--- config.mk ---
export PLATFORM = asap7
export DESIGN_NAME = led_display_pattern_gen_bcm
export DESIGN_NICKNAME = d
export VERILOG_FILES = /design/src/rtl/led_display_pattern_gen_bcm_pkg.sv /design/src/rtl/led_display_frame_ticker.sv /design/src/rtl/led_display_pattern_gen_bcm.sv
export SDC_FILE = /design/constraint.sdc
export NUM_CORES = 1
export LEC_CHECK = 0
export BUFFER_PORTS_ARGS = -buffer_cell BUFx2_ASAP7_75t_R
export CORE_ASPECT_RATIO = 0.6
export CORE_MARGIN = 1
export CORE_UTILIZATION = 44
export CORNER = TC
export DETAILED_ROUTE_END_ITERATION = 8
export MAX_ROUTING_LAYER = M5
export PLACE_DENSITY = 0.74
export SETUP_SLACK_MARGIN = 15.0
export SYNTH_ARGS = -nofsm -noshare
export SYNTH_HDL_FRONTEND = slang
export SYNTH_SLANG_ARGS = --single-unit
--- constraint.sdc ---
# times in ps, capacitances in fF
create_clock -name clk_in -period 650 [get_ports clk_in]
set_input_delay 0 -clock clk_in [delete_from_list [all_inputs] [get_ports clk_in]]
set_output_delay 0 -clock clk_in [all_outputs]
set_load 0.5 [all_outputs]
--- src/rtl/led_display_pattern_gen_bcm_pkg.sv ---
// Shared constants and row layout for the BCM pattern generator.
// Mode encodings, default geometry/depth and the packed row struct (top_red in the MSBs).
package led_display_pattern_gen_bcm_pkg;

    localparam logic [3:0] MODE_OFF     = 4'd0;
    localparam logic [3:0] MODE_SOLID   = 4'd1;
    localparam logic [3:0] MODE_SCAN_V  = 4'd2;
    localparam logic [3:0] MODE_SCAN_H  = 4'd3;
    localparam logic [3:0] MODE_PULSE   = 4'd4;
    localparam logic [3:0] MODE_CHECKER = 4'd5;

    localparam int GL_NUM_COL_PIXELS = 64;
    localparam int GL_COLOUR_DEPTH   = 4;

    typedef struct packed {
        logic [GL_NUM_COL_PIXELS-1:0] top_red;
        logic [GL_NUM_COL_PIXELS-1:0] top_green;
        logic [GL_NUM_COL_PIXELS-1:0] top_blue;
        logic [GL_NUM_COL_PIXELS-1:0] bot_red;
        logic [GL_NUM_COL_PIXELS-1:0] bot_green;
        logic [GL_NUM_COL_PIXELS-1:0] bot_blue;
    } rgb_row_t;

endpackage

--- src/rtl/led_display_frame_ticker.sv ---
// Free-running animation tick divider: one-cycle tick every SYS_CLK_FREQ/FRAME_RATE cycles
// (100 cycles when SIMULATION is set); no backpressure, it never stalls.
module led_display_frame_ticker #(
    parameter int SYS_CLK_FREQ = 100_000_000,
    parameter int FRAME_RATE   = 60,
    parameter int SIMULATION   = 0
) (
    input  logic clk_in,
    input  logic n_reset_in,
    output logic tick
);

    localparam int TICK_CYCLES = (SIMULATION != 0) ? 100 : SYS_CLK_FREQ / FRAME_RATE;
    localparam int CNT_W       = $clog2(TICK_CYCLES);
    localparam logic [CNT_W-1:0] CNT_MAX = CNT_W'(TICK_CYCLES - 1);

    logic [CNT_W-1:0] cnt;

    always_ff @(posedge clk_in or negedge n_reset_in) begin
        if (!n_reset_in) begin
            cnt <= '0;
        end else if (cnt == CNT_MAX) begin
            cnt <= '0;
        end else begin
            cnt <= cnt + 1'b1;
        end
    end

    assign tick = (cnt == CNT_MAX);

endmodule

--- src/rtl/led_display_pattern_gen_bcm.sv ---
// BCM test-pattern source: streams (plane, row-pair) beats, one per cycle, registered outputs.
// valid stays high after reset; outputs hold while !ready; mode/colour latched per frame.
module led_display_pattern_gen_bcm
    import led_display_pattern_gen_bcm_pkg::*;
#(
    parameter int SYS_CLK_FREQ   = 100_000_000,
    parameter int NUM_ROW_PIXELS = 32,
    parameter int NUM_COL_PIXELS = GL_NUM_COL_PIXELS,
    parameter int COLOUR_DEPTH   = GL_COLOUR_DEPTH,
    parameter int FRAME_RATE     = 60,
    parameter int SIMULATION     = 0
) (
    input  logic                                   clk_in,
    input  logic                                   n_reset_in,
    input  logic [3:0]                             mode_in,
    input  logic [3*COLOUR_DEPTH-1:0]              colour_in,
    output logic [6*NUM_COL_PIXELS-1:0]            row_out,
    output logic                                   row_valid_out,
    input  logic                                   row_ready_in,
    output logic [$clog2(NUM_ROW_PIXELS/2)-1:0]    row_address_out,
    output logic [(COLOUR_DEPTH > 1 ? $clog2(COLOUR_DEPTH) : 1)-1:0] plane_out,
    output logic                                   frame_start_out
);

    localparam int R       = NUM_ROW_PIXELS;
    localparam int C       = NUM_COL_PIXELS;
    localparam int D       = COLOUR_DEPTH;
    localparam int HALF    = R / 2;
    localparam int ADDR_W  = $clog2(HALF);
    localparam int PLANE_W = (D > 1) ? $clog2(D) : 1;
    localparam int COL_W   = $clog2(C);
    localparam int ROW_W   = $clog2(R);

    localparam logic [ADDR_W-1:0]  ADDR_LAST  = ADDR_W'(HALF - 1);
    localparam logic [PLANE_W-1:0] PLANE_LAST = PLANE_W'(D - 1);
    localparam logic [COL_W-1:0]   COL_LAST   = COL_W'(C - 1);
    localparam logic [ROW_W-1:0]   ROW_LAST   = ROW_W'(R - 1);
    localparam logic [D-1:0]       LEVEL_MAX  = '1;

    logic tick;

    led_display_frame_ticker #(
        .SYS_CLK_FREQ (SYS_CLK_FREQ),
        .FRAME_RATE   (FRAME_RATE),
        .SIMULATION   (SIMULATION)
    ) u_ticker (
        .clk_in     (clk_in),
        .n_reset_in (n_reset_in),
        .tick       (tick)
    );

    // Frame-level state: latched inputs plus animation, held for the whole frame
    logic             tick_pend;
    logic [3:0]       frame_mode,   mode_nxt;
    logic [3*D-1:0]   frame_colour, colour_nxt;
    logic [COL_W-1:0] scan_col,     scan_col_nxt;
    logic [ROW_W-1:0] scan_row,     scan_row_nxt;
    logic [D-1:0]     level,        level_nxt;
    logic             level_down,   level_down_nxt;
    logic             checker_inv,  checker_inv_nxt;

    logic                load, frame_load;
    logic [ADDR_W-1:0]   addr_nxt;
    logic [PLANE_W-1:0]  plane_nxt;
    logic [6*C-1:0]      row_nxt;
    logic [ROW_W-1:0]    prow;
    logic                lit;
    logic [D-1:0]        cap, chan, pix;

    always_comb begin
        addr_nxt  = '0;
        plane_nxt = '0;
        if (row_valid_out) begin
            if (row_address_out == ADDR_LAST) begin
                plane_nxt = (plane_out == PLANE_LAST) ? '0 : plane_out + 1'b1;
            end else begin
                addr_nxt  = row_address_out + 1'b1;
                plane_nxt = plane_out;
            end
        end
    end

    assign load       = !row_valid_out || row_ready_in;
    assign frame_load = load && (addr_nxt == '0) && (plane_nxt == '0);

    // A mode change restarts the animation; otherwise one pending tick advances it
    always_comb begin
        mode_nxt        = frame_mode;
        colour_nxt      = frame_colour;
        scan_col_nxt    = scan_col;
        scan_row_nxt    = scan_row;
        level_nxt       = level;
        level_down_nxt  = level_down;
        checker_inv_nxt = checker_inv;
        if (frame_load) begin
            mode_nxt   = mode_in;
            colour_nxt = colour_in;
            if (mode_in != frame_mode) begin
                scan_col_nxt    = '0;
                scan_row_nxt    = '0;
                level_nxt       = '0;
                level_down_nxt  = 1'b0;
                checker_inv_nxt = 1'b0;
            end else if (tick_pend || tick) begin
                scan_col_nxt    = (scan_col == COL_LAST) ? '0 : scan_col + 1'b1;
                scan_row_nxt    = (scan_row == ROW_LAST) ? '0 : scan_row + 1'b1;
                checker_inv_nxt = !checker_inv;
                if (!level_down) begin
                    if (level == LEVEL_MAX) begin
                        level_nxt      = level - 1'b1;
                        level_down_nxt = 1'b1;
                    end else begin
                        level_nxt = level + 1'b1;
                    end
                end else if (level == '0) begin
                    level_nxt      = {{(D-1){1'b0}}, 1'b1};
                    level_down_nxt = 1'b0;
                end else begin
                    level_nxt = level - 1'b1;
                end
            end
        end
    end

    // Row fields ordered top r/g/b then bottom r/g/b, top_red in the MSBs
    always_comb begin
        row_nxt = '0;
        prow    = '0;
        lit     = 1'b0;
        cap     = LEVEL_MAX;
        chan    = '0;
        pix     = '0;
        for (int half = 0; half < 2; half++) begin
            for (int c = 0; c < C; c++) begin
                prow = ROW_W'(addr_nxt) + ROW_W'(half * HALF);
                cap  = LEVEL_MAX;
                case (mode_nxt)
                    MODE_SOLID:   lit = 1'b1;
                    MODE_SCAN_V:  lit = (COL_W'(c) == scan_col_nxt);
                    MODE_SCAN_H:  lit = (prow == scan_row_nxt);
                    MODE_PULSE: begin
                        lit = 1'b1;
                        cap = level_nxt;
                    end
                    MODE_CHECKER: lit = ((((c / 8) + (int'(prow) / 8)) % 2) == 0) ^ checker_inv_nxt;
                    default:      lit = 1'b0;
                endcase
                for (int ch = 0; ch < 3; ch++) begin
                    chan = colour_nxt[ch*D +: D];
                    pix  = lit ? ((chan < cap) ? chan : cap) : '0;
                    row_nxt[(5 - (half * 3 + ch)) * C + c] = pix[plane_nxt];
                end
            end
        end
    end

    always_ff @(posedge clk_in or negedge n_reset_in) begin
        if (!n_reset_in) begin
            tick_pend       <= 1'b0;
            frame_mode      <= '0;
            frame_colour    <= '0;
            scan_col        <= '0;
            scan_row        <= '0;
            level           <= '0;
            level_down      <= 1'b0;
            checker_inv     <= 1'b0;
            row_valid_out   <= 1'b0;
            row_out         <= '0;
            row_address_out <= '0;
            plane_out       <= '0;
            frame_start_out <= 1'b0;
        end else begin
            tick_pend    <= frame_load ? 1'b0 : (tick_pend | tick);
            frame_mode   <= mode_nxt;
            frame_colour <= colour_nxt;
            scan_col     <= scan_col_nxt;
            scan_row     <= scan_row_nxt;
            level        <= level_nxt;
            level_down   <= level_down_nxt;
            checker_inv  <= checker_inv_nxt;
            if (load) begin
                row_valid_out   <= 1'b1;
                row_out         <= row_nxt;
                row_address_out <= addr_nxt;
                plane_out       <= plane_nxt;
                frame_start_out <= frame_load;
            end
        end
    end

endmodule

# Word level (Yosys, flattened, before mapping)
# Index checks and enable logic that the tools add are counted.
dict set report totals {
  out_inout_bits 392
  regBits 447
}
dict set report op_classes {
  muxes 1315
  n_eq_ne 77
  n_reduce_logical 29
  n_lt_le_gt_ge 4
  addsub 22
  bitwise 31
}
# op n
set op_table {}
lappend op_table {{$mux 4} 397}
lappend op_table {{$bmux 1 s2} 384}
lappend op_table {{$logic_not 32->1} 16}
lappend op_table {{$pmux 1 s4} 128}
lappend op_table {{$mux 1} 393}
lappend op_table {{$eq 6x6->1 const A} 32}
lappend op_table {{$eq 5x6->1 const A} 16}
lappend op_table {{$eq 4x6->1 const A} 8}
lappend op_table {{$eq 3x6->1 const A} 4}
lappend op_table {{$mux 6} 4}
lappend op_table {{$add 21x1->21 const B} 1}
lappend op_table {{$eq 21x21->1 const B} 1}
lappend op_table {{$mux 21} 1}
lappend op_table {{$mux 5} 4}
lappend op_table {{$xor 1x1->1} 16}
lappend op_table {{$add 1x1->1 const A} 14}
lappend op_table {{$and 1x1->1 const A} 14}
lappend op_table {{$eq 2x6->1 const A} 2}
lappend op_table {{$lt 4x4->1} 3}
lappend op_table {{$mux 12} 1}
lappend op_table {{$add 4x1->4 const B} 2}
lappend op_table {{$eq 4x2->1 const B} 2}
lappend op_table {{$eq 4x3->1 const B} 2}
lappend op_table {{$eq 4x4->1 const B} 2}
lappend op_table {{25 further kinds} 31}

# Longest topological paths before layout
# Gate-level depths: netlist of the first run.
dict set report depth {
  depth_word 14
  ltp_mapped 16
  mapped_depth_nobuf 11
}

# Hierarchy
# Synthesis of the first run repeated with hierarchy kept, for this count alone.
dict set report unflattened {
  cells_unflattened 2699
  area_unflattened_um2 363.013
}
# module cells_each instances area_each_um2
set by_module_without_submodules {}
lappend by_module_without_submodules {led_display_pattern_gen_bcm 2597 1 347.019}
lappend by_module_without_submodules {led_display_frame_ticker 102 1 15.994}

# Worst setup path after synthesis of the first run
# Ideal clock, no wire load.
dict set report synth_path {
  path_type {register -> register}
  start {reg row_address_out[0]}
  end {reg row_out[127]}
  setup_slack_ps 103.0
  t_arrival_ps 519.9
  required_ps 622.9
  path_buffers 4
  setup_ps 27.1
  path_stages_with_launch 15
  path_cell_list {DFFASRHQNx1 > BUFx4f > OR5x1 > OA31x2 > BUFx6f > OR5x1 > AND2x4 > OA21x2 > AO221x1 > OA221x2 > OA211x2 > OA31x2 > BUFx12f > BUFx6f > OAI22x1}
}
dict set report synth_between {
  elab_chain_cells 14
  elab_cells_between_ends 36
}
# item line_no
set synth_rtl {}
lappend synth_rtl {{from (decl)} led_display_pattern_gen_bcm.sv:20} ;# output logic [$clog2(NUM_ROW_PIXELS/2)-1:0] row_address_out,
lappend synth_rtl {{from (signal assigned)} led_display_pattern_gen_bcm.sv:184} ;# row_address_out <= addr_nxt;
lappend synth_rtl {{branches (longest 12 deep; another with $add 4x5->5)} n/a}
lappend synth_rtl {{$bmux 1 s2 (*)} led_display_pattern_gen_bcm.sv:151} ;# row_nxt[(5 - (half * 3 + ch)) * C + c] = pix[plane_nxt];
lappend synth_rtl {{$mux 1 (implied by the code) (*)} led_display_pattern_gen_bcm.sv:151}
lappend synth_rtl {{to (signal assigned)} led_display_pattern_gen_bcm.sv:183} ;# row_out <= row_nxt;
lappend synth_rtl {{to (decl)} led_display_pattern_gen_bcm.sv:17} ;# output logic [6*NUM_COL_PIXELS-1:0] row_out,
# Mark *: on every way between the ends. The select of a mux whose other input is x is not followed.
# A chain may end at the register's enable or synchronous reset.

# Worst setup path after layout of the first run
dict set report layout_path {
  start {reg u_ticker.cnt[6]}
  end {reg row_out[357]}
}
dict set report layout_between {
  elab_chain_cells 11
  elab_cells_between_ends 24
}
# item line_no
set layout_rtl {}
lappend layout_rtl {{from (decl)} led_display_frame_ticker.sv:17} ;# logic [CNT_W-1:0] cnt;
lappend layout_rtl {{from (signal assigned)} led_display_frame_ticker.sv:25} ;# cnt <= cnt + 1'b1;
lappend layout_rtl {{$eq 21x21->1 (*)} led_display_frame_ticker.sv:29} ;# assign tick = (cnt == CNT_MAX);
lappend layout_rtl {{$logic_or 1x1->1 (*)} led_display_pattern_gen_bcm.sv:104} ;# end else if (tick_pend || tick) begin
lappend layout_rtl {{$mux 4} led_display_pattern_gen_bcm.sv:104}
lappend layout_rtl {{$mux 4} led_display_pattern_gen_bcm.sv:98} ;# if (mode_in != frame_mode) begin
lappend layout_rtl {{$mux 4} led_display_pattern_gen_bcm.sv:95} ;# if (frame_load) begin
lappend layout_rtl {{$mux 4} led_display_pattern_gen_bcm.sv:137} ;# case (mode_nxt)
lappend layout_rtl {{$lt 4x4->1} led_display_pattern_gen_bcm.sv:150} ;# pix = lit ? ((chan < cap) ? chan : cap) : '0;
lappend layout_rtl {{$mux 4} led_display_pattern_gen_bcm.sv:150}
lappend layout_rtl {{$mux 4 (*)} led_display_pattern_gen_bcm.sv:150}
lappend layout_rtl {{$bmux 1 s2 (*)} led_display_pattern_gen_bcm.sv:151}
lappend layout_rtl {{$mux 1 (implied by the code) (*)} led_display_pattern_gen_bcm.sv:151}
# Every way passes the cells marked *; elsewhere a longest branch is shown, timed or not. The select of a mux whose other input is x is not followed.

==> flow_metrics.py, run 1 <==
metrics = {
    "clock_network": {
        "htree_levels": 1,
        "cts_tree": "built",
        "clkSinkCount": 447,
        "numCtsBuffers": 23,
        "path_clk_slew_ps": 20,
        "root_buffer": "BUFx8",
        "clk_path_buf_depth": 3,
        "clk_latency_ps": 99,
    },
    "finish": {
        "antenna_cells": 0,
        "fin_nets": 3115,
        "final_common_cell": "BUFx2",
        "nFillCells": 3969,
        "syn_to_final_growth_pct": 16.5,
        "final_cell_mix": "BUFx2 (490), TIEHIx1 (448), DFFASRHQNx1 (447)",
        "drive_gt1_frac": 0.291,
    },
    "route": {
        "dr_total_vias": 26200,
        "wl_m4_mm": 1.47,
        "antenna_left": 0,
        "drc": 0,
        "wl_per_cell_um": 2.85,
        "via_per_inst": 7.91,
        "first_iter_violations": 936,
        "wl_m2_mm": 3.60,
        "routed_wl_mm": 9.44,
        "wl_m3_mm": 4.05,
        "drt_pass1_iterations": 6,
    },
    "power_and_ir_drop": {
        "p_leak_nw": 288,
        "cellPowerDensity_nw_per_um2": 4140,
        "irDropWorstVdd_uv": 1960,
        "p_sw_mw": 0.609,
        "p_sw_frac": 0.362,
        "p_clk_frac": 0.337,
        "intPower_mw": 1.07,
        "p_seq_frac": 0.399,
        "power_frac_comb": 0.265,
    },
    "sta": {
        "drv_slew": 39,
        "rsz0062_at_grt": "false",
        "tightest_slew_ps": 383,
        "maxSlewHeadroom": -0.198,
        "timing_hold_violations_final": 0,
        "finalSetupTns_ps": 0,
        "clock_skew_ps": 12.9,
        "setup_viol": 0,
        "fmax_mhz": 1590,
        "fin_crit_ps": 630,
        "fin_crit_sh": 0.969,
        "hold_ws_ps": 6.35,
    },
    "yosys": {
        "synth.area.top_cells": "DFFASRHQNx1 (49%), OAI22x1 (16%), INVx1 (5.4%), BUFx2 (4.7%), AO21x1 (3.9%)",
        "syn_area_per_cell_um2": 0.151,
        "syn_inst": 2305,
        "yosysTopAreaCellShare": 0.487,
        "yosysWarnings": 1,
        "synth-seq-cells": 447,
        "synth_seq_area_share": 0.487,
        "synth_cell_types": 38,
        "synth_top_area_cell": "DFFASRHQNx1",
        "async_flop_share": 1.00,
        "syn_area_um2": 348,
        "synth_ff_type": "DFFASRHQNx1",
    },
    "placed_design": {
        "hpwl_mm": 6.78,
        "portBuffers": 410,
        "gp_congestion": 0.646,
    },
    "worst_setup_path": {
        "crit_path_end": "row_out[357]$_DFFE_PN0P_",
        "setup.worst_path.end_class": "register",
        "critPathLaunchType": "register",
        "reg2regPathDepth": 11,
        "worstPathRequired_ps": 715,
        "rr_endpoint": "row_out[357]$_DFFE_PN0P_",
        "r2r_setup_slack_ps": 20,
        "cp_max_fo": 48,
        "worst-setup-path-type": "reg -> reg",
        "worstReg2RegStart": "u_ticker.cnt[6]$_DFF_PN0_",
        "arrival_ps": 694,
        "startpoint": "u_ticker.cnt[6]$_DFF_PN0_",
    },
    "floorplan": {
        "dieHeight_um": 23.8,
        "die_area_um2": 911,
        "rows": 80,
        "core-area_um2": 784,
        "initial_core_util": 0.444,
        "dieWidth_um": 38.3,
        "io_pins": 411,
    },
    "worst_hold_path": {
        "min_from": "colour_in[8]",
        "min_path_type": "in -> reg",
    },
    "job": {
        "cap_violations": 0,
    },
    "global_routing": {
        "grt_max_degree": 116,
        "grt_pass1_wl_mm": 13.6,
        "grt_pass1_vias": 22200,
        "track_usage": 0.156,
        "overflow": 0,
    },
    "outcome": {
        "violations": "max-slew violations",
        "outcome": "finished with violations",
    },
}
Yosys cell counts (15+ instances only):
cell type / number
BUFx12f: 22
NOR2x1: 151
AND2x2: 74
OA211x2: 89
OAI22x1: 388
NAND2x1: 44
OA21x2: 44
INVx1: 433
DFFASRHQNx1: 447
AND3x1: 15
AO21x1: 156
OR3x1: 39
BUFx2: 225
OR4x1: 20
OAI21x1: 15
OR2x2: 20
XNOR2x2: 17
layer usage:
layer  vias to the layer above  part of all wire  track usage
M7                           -                 0            -
M6                           0                 0            -
M5                           0             0.033       0.0206
M4                         350              0.16       0.0452
M3                        2455              0.43        0.210
M2                       14600              0.38        0.317
M1                        8801                 -            -
how the worst min path moves through the flow:
stage / end / slack (ps) / depth (start not counted)
after floorplan: checker_inv$_DFF_PN0_ / -21 / 0
after global placement: row_out[88]$_DFFE_PN0P_ / 17 / 1
after detailed placement: row_out[88]$_DFFE_PN0P_ / 16 / 1
after CTS: frame_colour[5]$_DFF_PN0_ / 0.5 / 8
after global routing: frame_colour[8]$_DFF_PN0_ / 0.7 / 6
final: frame_colour[8]$_DFF_PN0_ / 6 / 6
area by class of cell:
class                      instances  area, um2  area share
clock buffer                      32       8.46      0.0208
clock inverter                     7      0.700     0.00173
inverter                         433       18.9      0.0467
multi-input combinational       1165        136       0.336
sequential                       447        169       0.418
tap                              201       5.86      0.0144
tie                              448       19.6      0.0483
timing repair buffer             578       46.4       0.114
critical path, stage by stage (launching register included):
cell         delay [ps]
DFFASRHQNx1          76
OR4x1                45
OR5x1                49
OA31x2               47
OR3x1                49
OAI22x1              51
AO221x1              47
AOI211x1             23
OA31x2               27
OR4x1                52
BUFx10               44
OAI22x1              32
what timing repair did:
action,in CTS,in global routing
pin swaps,1,1
setup buffers,4,9
hold endpoints to repair,206,0
setup endpoints to repair,55,208
gates cloned,0,1
hold buffers,80,0
state kept, by name, indices dropped and copies added (netlist names):
| name | cells |
|---|---|
| frame_start_out | 1 |
| frame_mode | 4 |
| u_ticker.cnt | 21 |
| checker_inv | 1 |
| level | 4 |
| row_valid_out | 1 |
| frame_colour | 12 |
| scan_row | 5 |
| plane_out | 2 |
| scan_col | 6 |
| row_out | 384 |
| tick_pend | 1 |
| row_address_out | 4 |
| level_down | 1 |
kinds of logic (layout without fill, tap and decap cells):
family | count (synthesis) | count (layout) | synth area share
xor gates and xnor gates | 28 | 28 | 0.0129
buffers and inverters | 693 | 1050 | 0.123
and+or+nand+nor | 396 | 396 | 0.103
other | 1 | 448 | 0.000126
DFF | 447 | 447 | 0.487
AOI/OAI and AO/OA | 740 | 741 | 0.274
power groups by stage:
stage	registers, mW	logic, mW	clock network [mW]
2_1_floorplan	0.670	0.327	0
3_3_place_gp	0.682	0.426	0
3_5_place_dp	0.682	0.428	0
4_1_cts	0.669	0.441	0.567
5_1_grt	0.672	0.467	0.590
6_report	0.670	0.445	0.565
stage by stage:
step | utilization | power, mW | cell area (um2) | worst slack (ps) | std cells
6_report | 0.518 | 1.68 | 406 | 20.4 | 3311
2_1_floorplan | - | 0.997 | 368 | 103 | 2752
3_5_place_dp | 0.495 | 1.11 | 388 | 19.7 | 3176
5_1_grt | 0.518 | 1.73 | 406 | 14.1 | 3311
3_3_place_gp | 0.495 | 1.11 | 388 | 30.5 | 3176
4_1_cts | 0.515 | 1.68 | 404 | 22.8 | 3299
(Power assumes the default switching activity.)
==> inputs of run 2 (changes only) <==
ABC_AREA = 1   (was not set)
PLACE_DENSITY = 0.73   (was 0.74)
==> run 2 against run 1 <==
The flow still finishes with violations (max-slew violations). Critical path depth grew 6. Combinational power up 89%. Global-route usage decreased by 0.45 points. Fmax increased by 0.99%. Largest cell class is now multi-input combinational cells. Largest power group is now combinational cells. Highest routed layer unchanged.
==> flow_metrics.py, run 2 <==
metrics = {
    "outcome": {
        "outcome": "finished with violations",
        "violations": "max-slew violations",
    },
    "global_routing": {
        "overflow": 0,
        "grt_pass1_vias": 24800,
        "grt_max_degree": 104,
        "track_usage": 0.151,
        "grt_pass1_wl_mm": 15.0,
    },
    "yosys": {
        "synthXorXnorAreaFrac": 0.00815,
        "synth_ff_type": "DFFASRHQNx1",
        "synth-simple-area-share": 0.240,
        "yosys-top-cells-count": "NAND2x1 (840), INVx1 (477), DFFASRHQNx1 (447), OAI21x1 (428), AOI21x1 (224)",
        "async_flop_share": 1.00,
        "synth_seq_area_share": 0.430,
        "syn_area_um2": 394,
        "synth_most_common_cell": "NAND2x1",
        "synthAdderAreaFrac": 0,
        "synth_top_area_cell": "DFFASRHQNx1",
        "yosysTopAreaCellShare": 0.430,
        "synth_cell_types": 35,
        "syn_area_per_cell_um2": 0.137,
        "synth-seq-cells": 447,
        "synth_comb_area_leader": "simple AND/OR/NAND/NOR gates",
        "yosysWarnings": 1,
        "synth-compound-area-share": 0.208,
        "syn_inst": 2875,
        "synth.area.top_cells": "DFFASRHQNx1 (43%), NAND2x1 (19%), OAI21x1 (13%), AOI21x1 (6.6%), INVx1 (5.3%)",
    },
    "worst_setup_path": {
        "crit_family": "simple AND/OR/NAND/NOR gates",
        "critPathLaunchType": "register",
        "worst-setup-path-type": "reg -> reg",
        "cp_max_fo": 44,
        "crit_buf_inv": 3,
        "worstPathRequired_ps": 723,
        "crit_chain": "BUFx3 -> NOR2x1 -> INVx1 -> NAND3x2 -> NAND2x1 -> NAND2x2 -> NOR2x1 -> NAND2x1 -> OAI21x1 -> NAND2x1 -> NAND2x1 -> OAI21x1 -> OAI21x1 -> OAI21x1 -> BUFx10 -> NAND2x1 -> OAI21x1",
        "setup.worst_path.end_class": "register",
        "rr_endpoint": "row_out[238]$_DFFE_PN0P_",
        "r2r_setup_slack_ps": 27,
        "arrival_ps": 696,
        "startpoint": "row_valid_out$_DFFE_PN0P_",
        "worstReg2RegStart": "row_valid_out$_DFFE_PN0P_",
        "reg2regPathDepth": 17,
        "slowest_delay_ps": 78,
        "cp_num_cells": 17,
        "cpMaxStageDelayCell": "DFFASRHQNx1",
        "crit_path_end": "row_out[238]$_DFFE_PN0P_",
    },
    "sta": {
        "fin_crit_ps": 623,
        "finalSetupTns_ps": 0,
        "maxSlewHeadroom": -0.00187,
        "fmax_mhz": 1600,
        "hold_ws_ps": 4.41,
        "rsz0062_at_grt": "false",
        "fin_crit_sh": 0.959,
        "timing_hold_violations_final": 0,
        "setup_viol": 0,
        "tightest_slew_ps": 321,
        "fin_ws_ps": 26.6,
        "clock_skew_ps": 13.7,
        "drv_slew": 5,
    },
    "route": {
        "antenna_left": 0,
        "routed_wl_mm": 10.1,
        "via_per_inst": 7.12,
        "dr_total_vias": 28300,
        "drt_pass1_iterations": 5,
        "wl_per_cell_um": 2.55,
        "drc": 0,
        "first_iter_violations": 493,
    },
    "floorplan": {
        "initial_core_util": 0.445,
        "rows": 85,
        "die_area_um2": 1020,
        "dieWidth_um": 40.6,
        "dieHeight_um": 25.2,
        "io_pins": 411,
        "core-area_um2": 885,
    },
    "finish": {
        "largest_reg_flops": 384,
        "fin_util": 0.511,
        "top_regs": "row_out x384, u_ticker.cnt x21, frame_colour x12",
        "drive_gt1_frac": 0.192,
        "multiInputGateArea_um2": 179,
        "antenna_cells": 0,
        "final_common_cell": "NAND2x1",
        "regMostFlops": "row_out",
        "syn_to_final_growth_pct": 14.8,
        "ff_latch_area_um2": 169,
        "fin_nets": 3765,
        "final_cell_mix": "NAND2x1 (840), BUFx2 (489), INVx1 (477)",
        "nFillCells": 4595,
    },
    "placed_design": {
        "hpwl_mm": 7.48,
        "place_ws_ps": 18.4,
        "portBuffers": 410,
        "gp_congestion": 0.652,
    },
    "power_and_ir_drop": {
        "p_sw_mw": 0.877,
        "p_sw_frac": 0.407,
        "cellPowerDensity_nw_per_um2": 4770,
        "p_total_mw": 2.15,
        "power_frac_comb": 0.389,
        "intPower_mw": 1.28,
        "irDropWorstVdd_uv": 1820,
        "p_leak_nw": 341,
        "p_seq_frac": 0.331,
        "p_clk_frac": 0.279,
    },
    "clock_network": {
        "clk_latency_ps": 101,
        "root_buffer": "BUFx8",
        "htree_levels": 1,
        "cts_tree": "built",
        "path_clk_slew_ps": 19,
        "clk_path_buf_depth": 3,
        "numCtsBuffers": 24,
        "clkSinkCount": 447,
    },
    "worst_hold_path": {
        "min_path_type": "in -> async",
    },
    "job": {
        "cap_violations": 0,
    },
}
==> run 2: cell types whose count changed in the layout (fill, tap and decap cells not counted), sizes merged, moves of 26 or more <==
| cell | previous run | this run |
|---|---|---|
| OAI21 | 15 | 428 |
| NAND2 | 45 | 855 |
| NOR2 | 151 | 83 |
| NAND3 | 0 | 26 |
| OAI22 | 388 | 0 |
| AND2 | 75 | 20 |
| OA211 | 89 | 1 |
| OR3 | 39 | 9 |
| AOI21 | 8 | 224 |
| INV | 440 | 493 |
| AO21 | 157 | 34 |
==> run 2: power by group through the flow <==
stage          combinational [mW]  clock (mW)  sequential, mW
3_5_place_dp                0.826           0           0.729
5_1_grt                     0.884       0.627           0.718
3_3_place_gp                0.823           0           0.728
6_report                    0.839       0.602           0.714
4_1_cts                     0.841       0.604           0.715
2_1_floorplan               0.607           0           0.725
==> run 2: how the worst min path moves through the flow <==
stage | start | endpoint | slack, ps
floorplan | n_reset_in | checker_inv$_DFF_PN0_ | -21
global placement | n_reset_in | row_out[144]$_DFFE_PN0P_ | 20
detailed placement | n_reset_in | row_out[144]$_DFFE_PN0P_ | 22
CTS | colour_in[4] | frame_colour[4]$_DFF_PN0_ | 0.5
global route | colour_in[4] | frame_colour[4]$_DFF_PN0_ | 5
finish | n_reset_in | scan_col[4]$_DFF_PN0_ | 4
==> run 2: per-layer routing <==
| layer | global-route usage | routed length [um] |
|---|---|---|
| M5 | 0.0191 | 286 |
| M6 | - | 0 |
| M2 | 0.299 | 3960 |
| M3 | 0.224 | 4760 |
| M4 | 0.0282 | 1120 |
| M7 | - | 0 |
==> run 2: stage by stage <==
step	instances	area, um2
finish	3976	452
global route	3976	452
CTS	3969	451
detailed placement	3849	435
global placement	3849	435
floorplan	3322	413
==> run 2: what timing repair did <==
item | 4_1_cts | 5_1_grt
hold endpoints to repair | 184 | 0
setup buffers | 0 | 7
hold buffers | 77 | 0
setup endpoints to repair | 0 | 315
==> run 2: kinds of logic (layout without fill, tap and decap cells) <==
kind of cell | Yosys count | after routing
and+or+nand+nor | 1028 | 1028
AOI/OAI and AO/OA | 711 | 711
buffers and inverters | 668 | 1109
DFF | 447 | 447
xor gates and xnor gates | 20 | 20
other | 1 | 448
==> run 2: area by class of cell <==
cell class	count	area share
clock buffers	35	0.0201
flip-flops and latches	447	0.375
tie cells	448	0.0434
repair buffers	579	0.101
clock inverters	8	0.00281
well taps	213	0.0137
inverters	487	0.0475
multi-input cells	1759	0.397
==> run 2: worst min-delay path: cells and delay by family <==
family   cells  cell delay (ps)
buf+inv      6              145
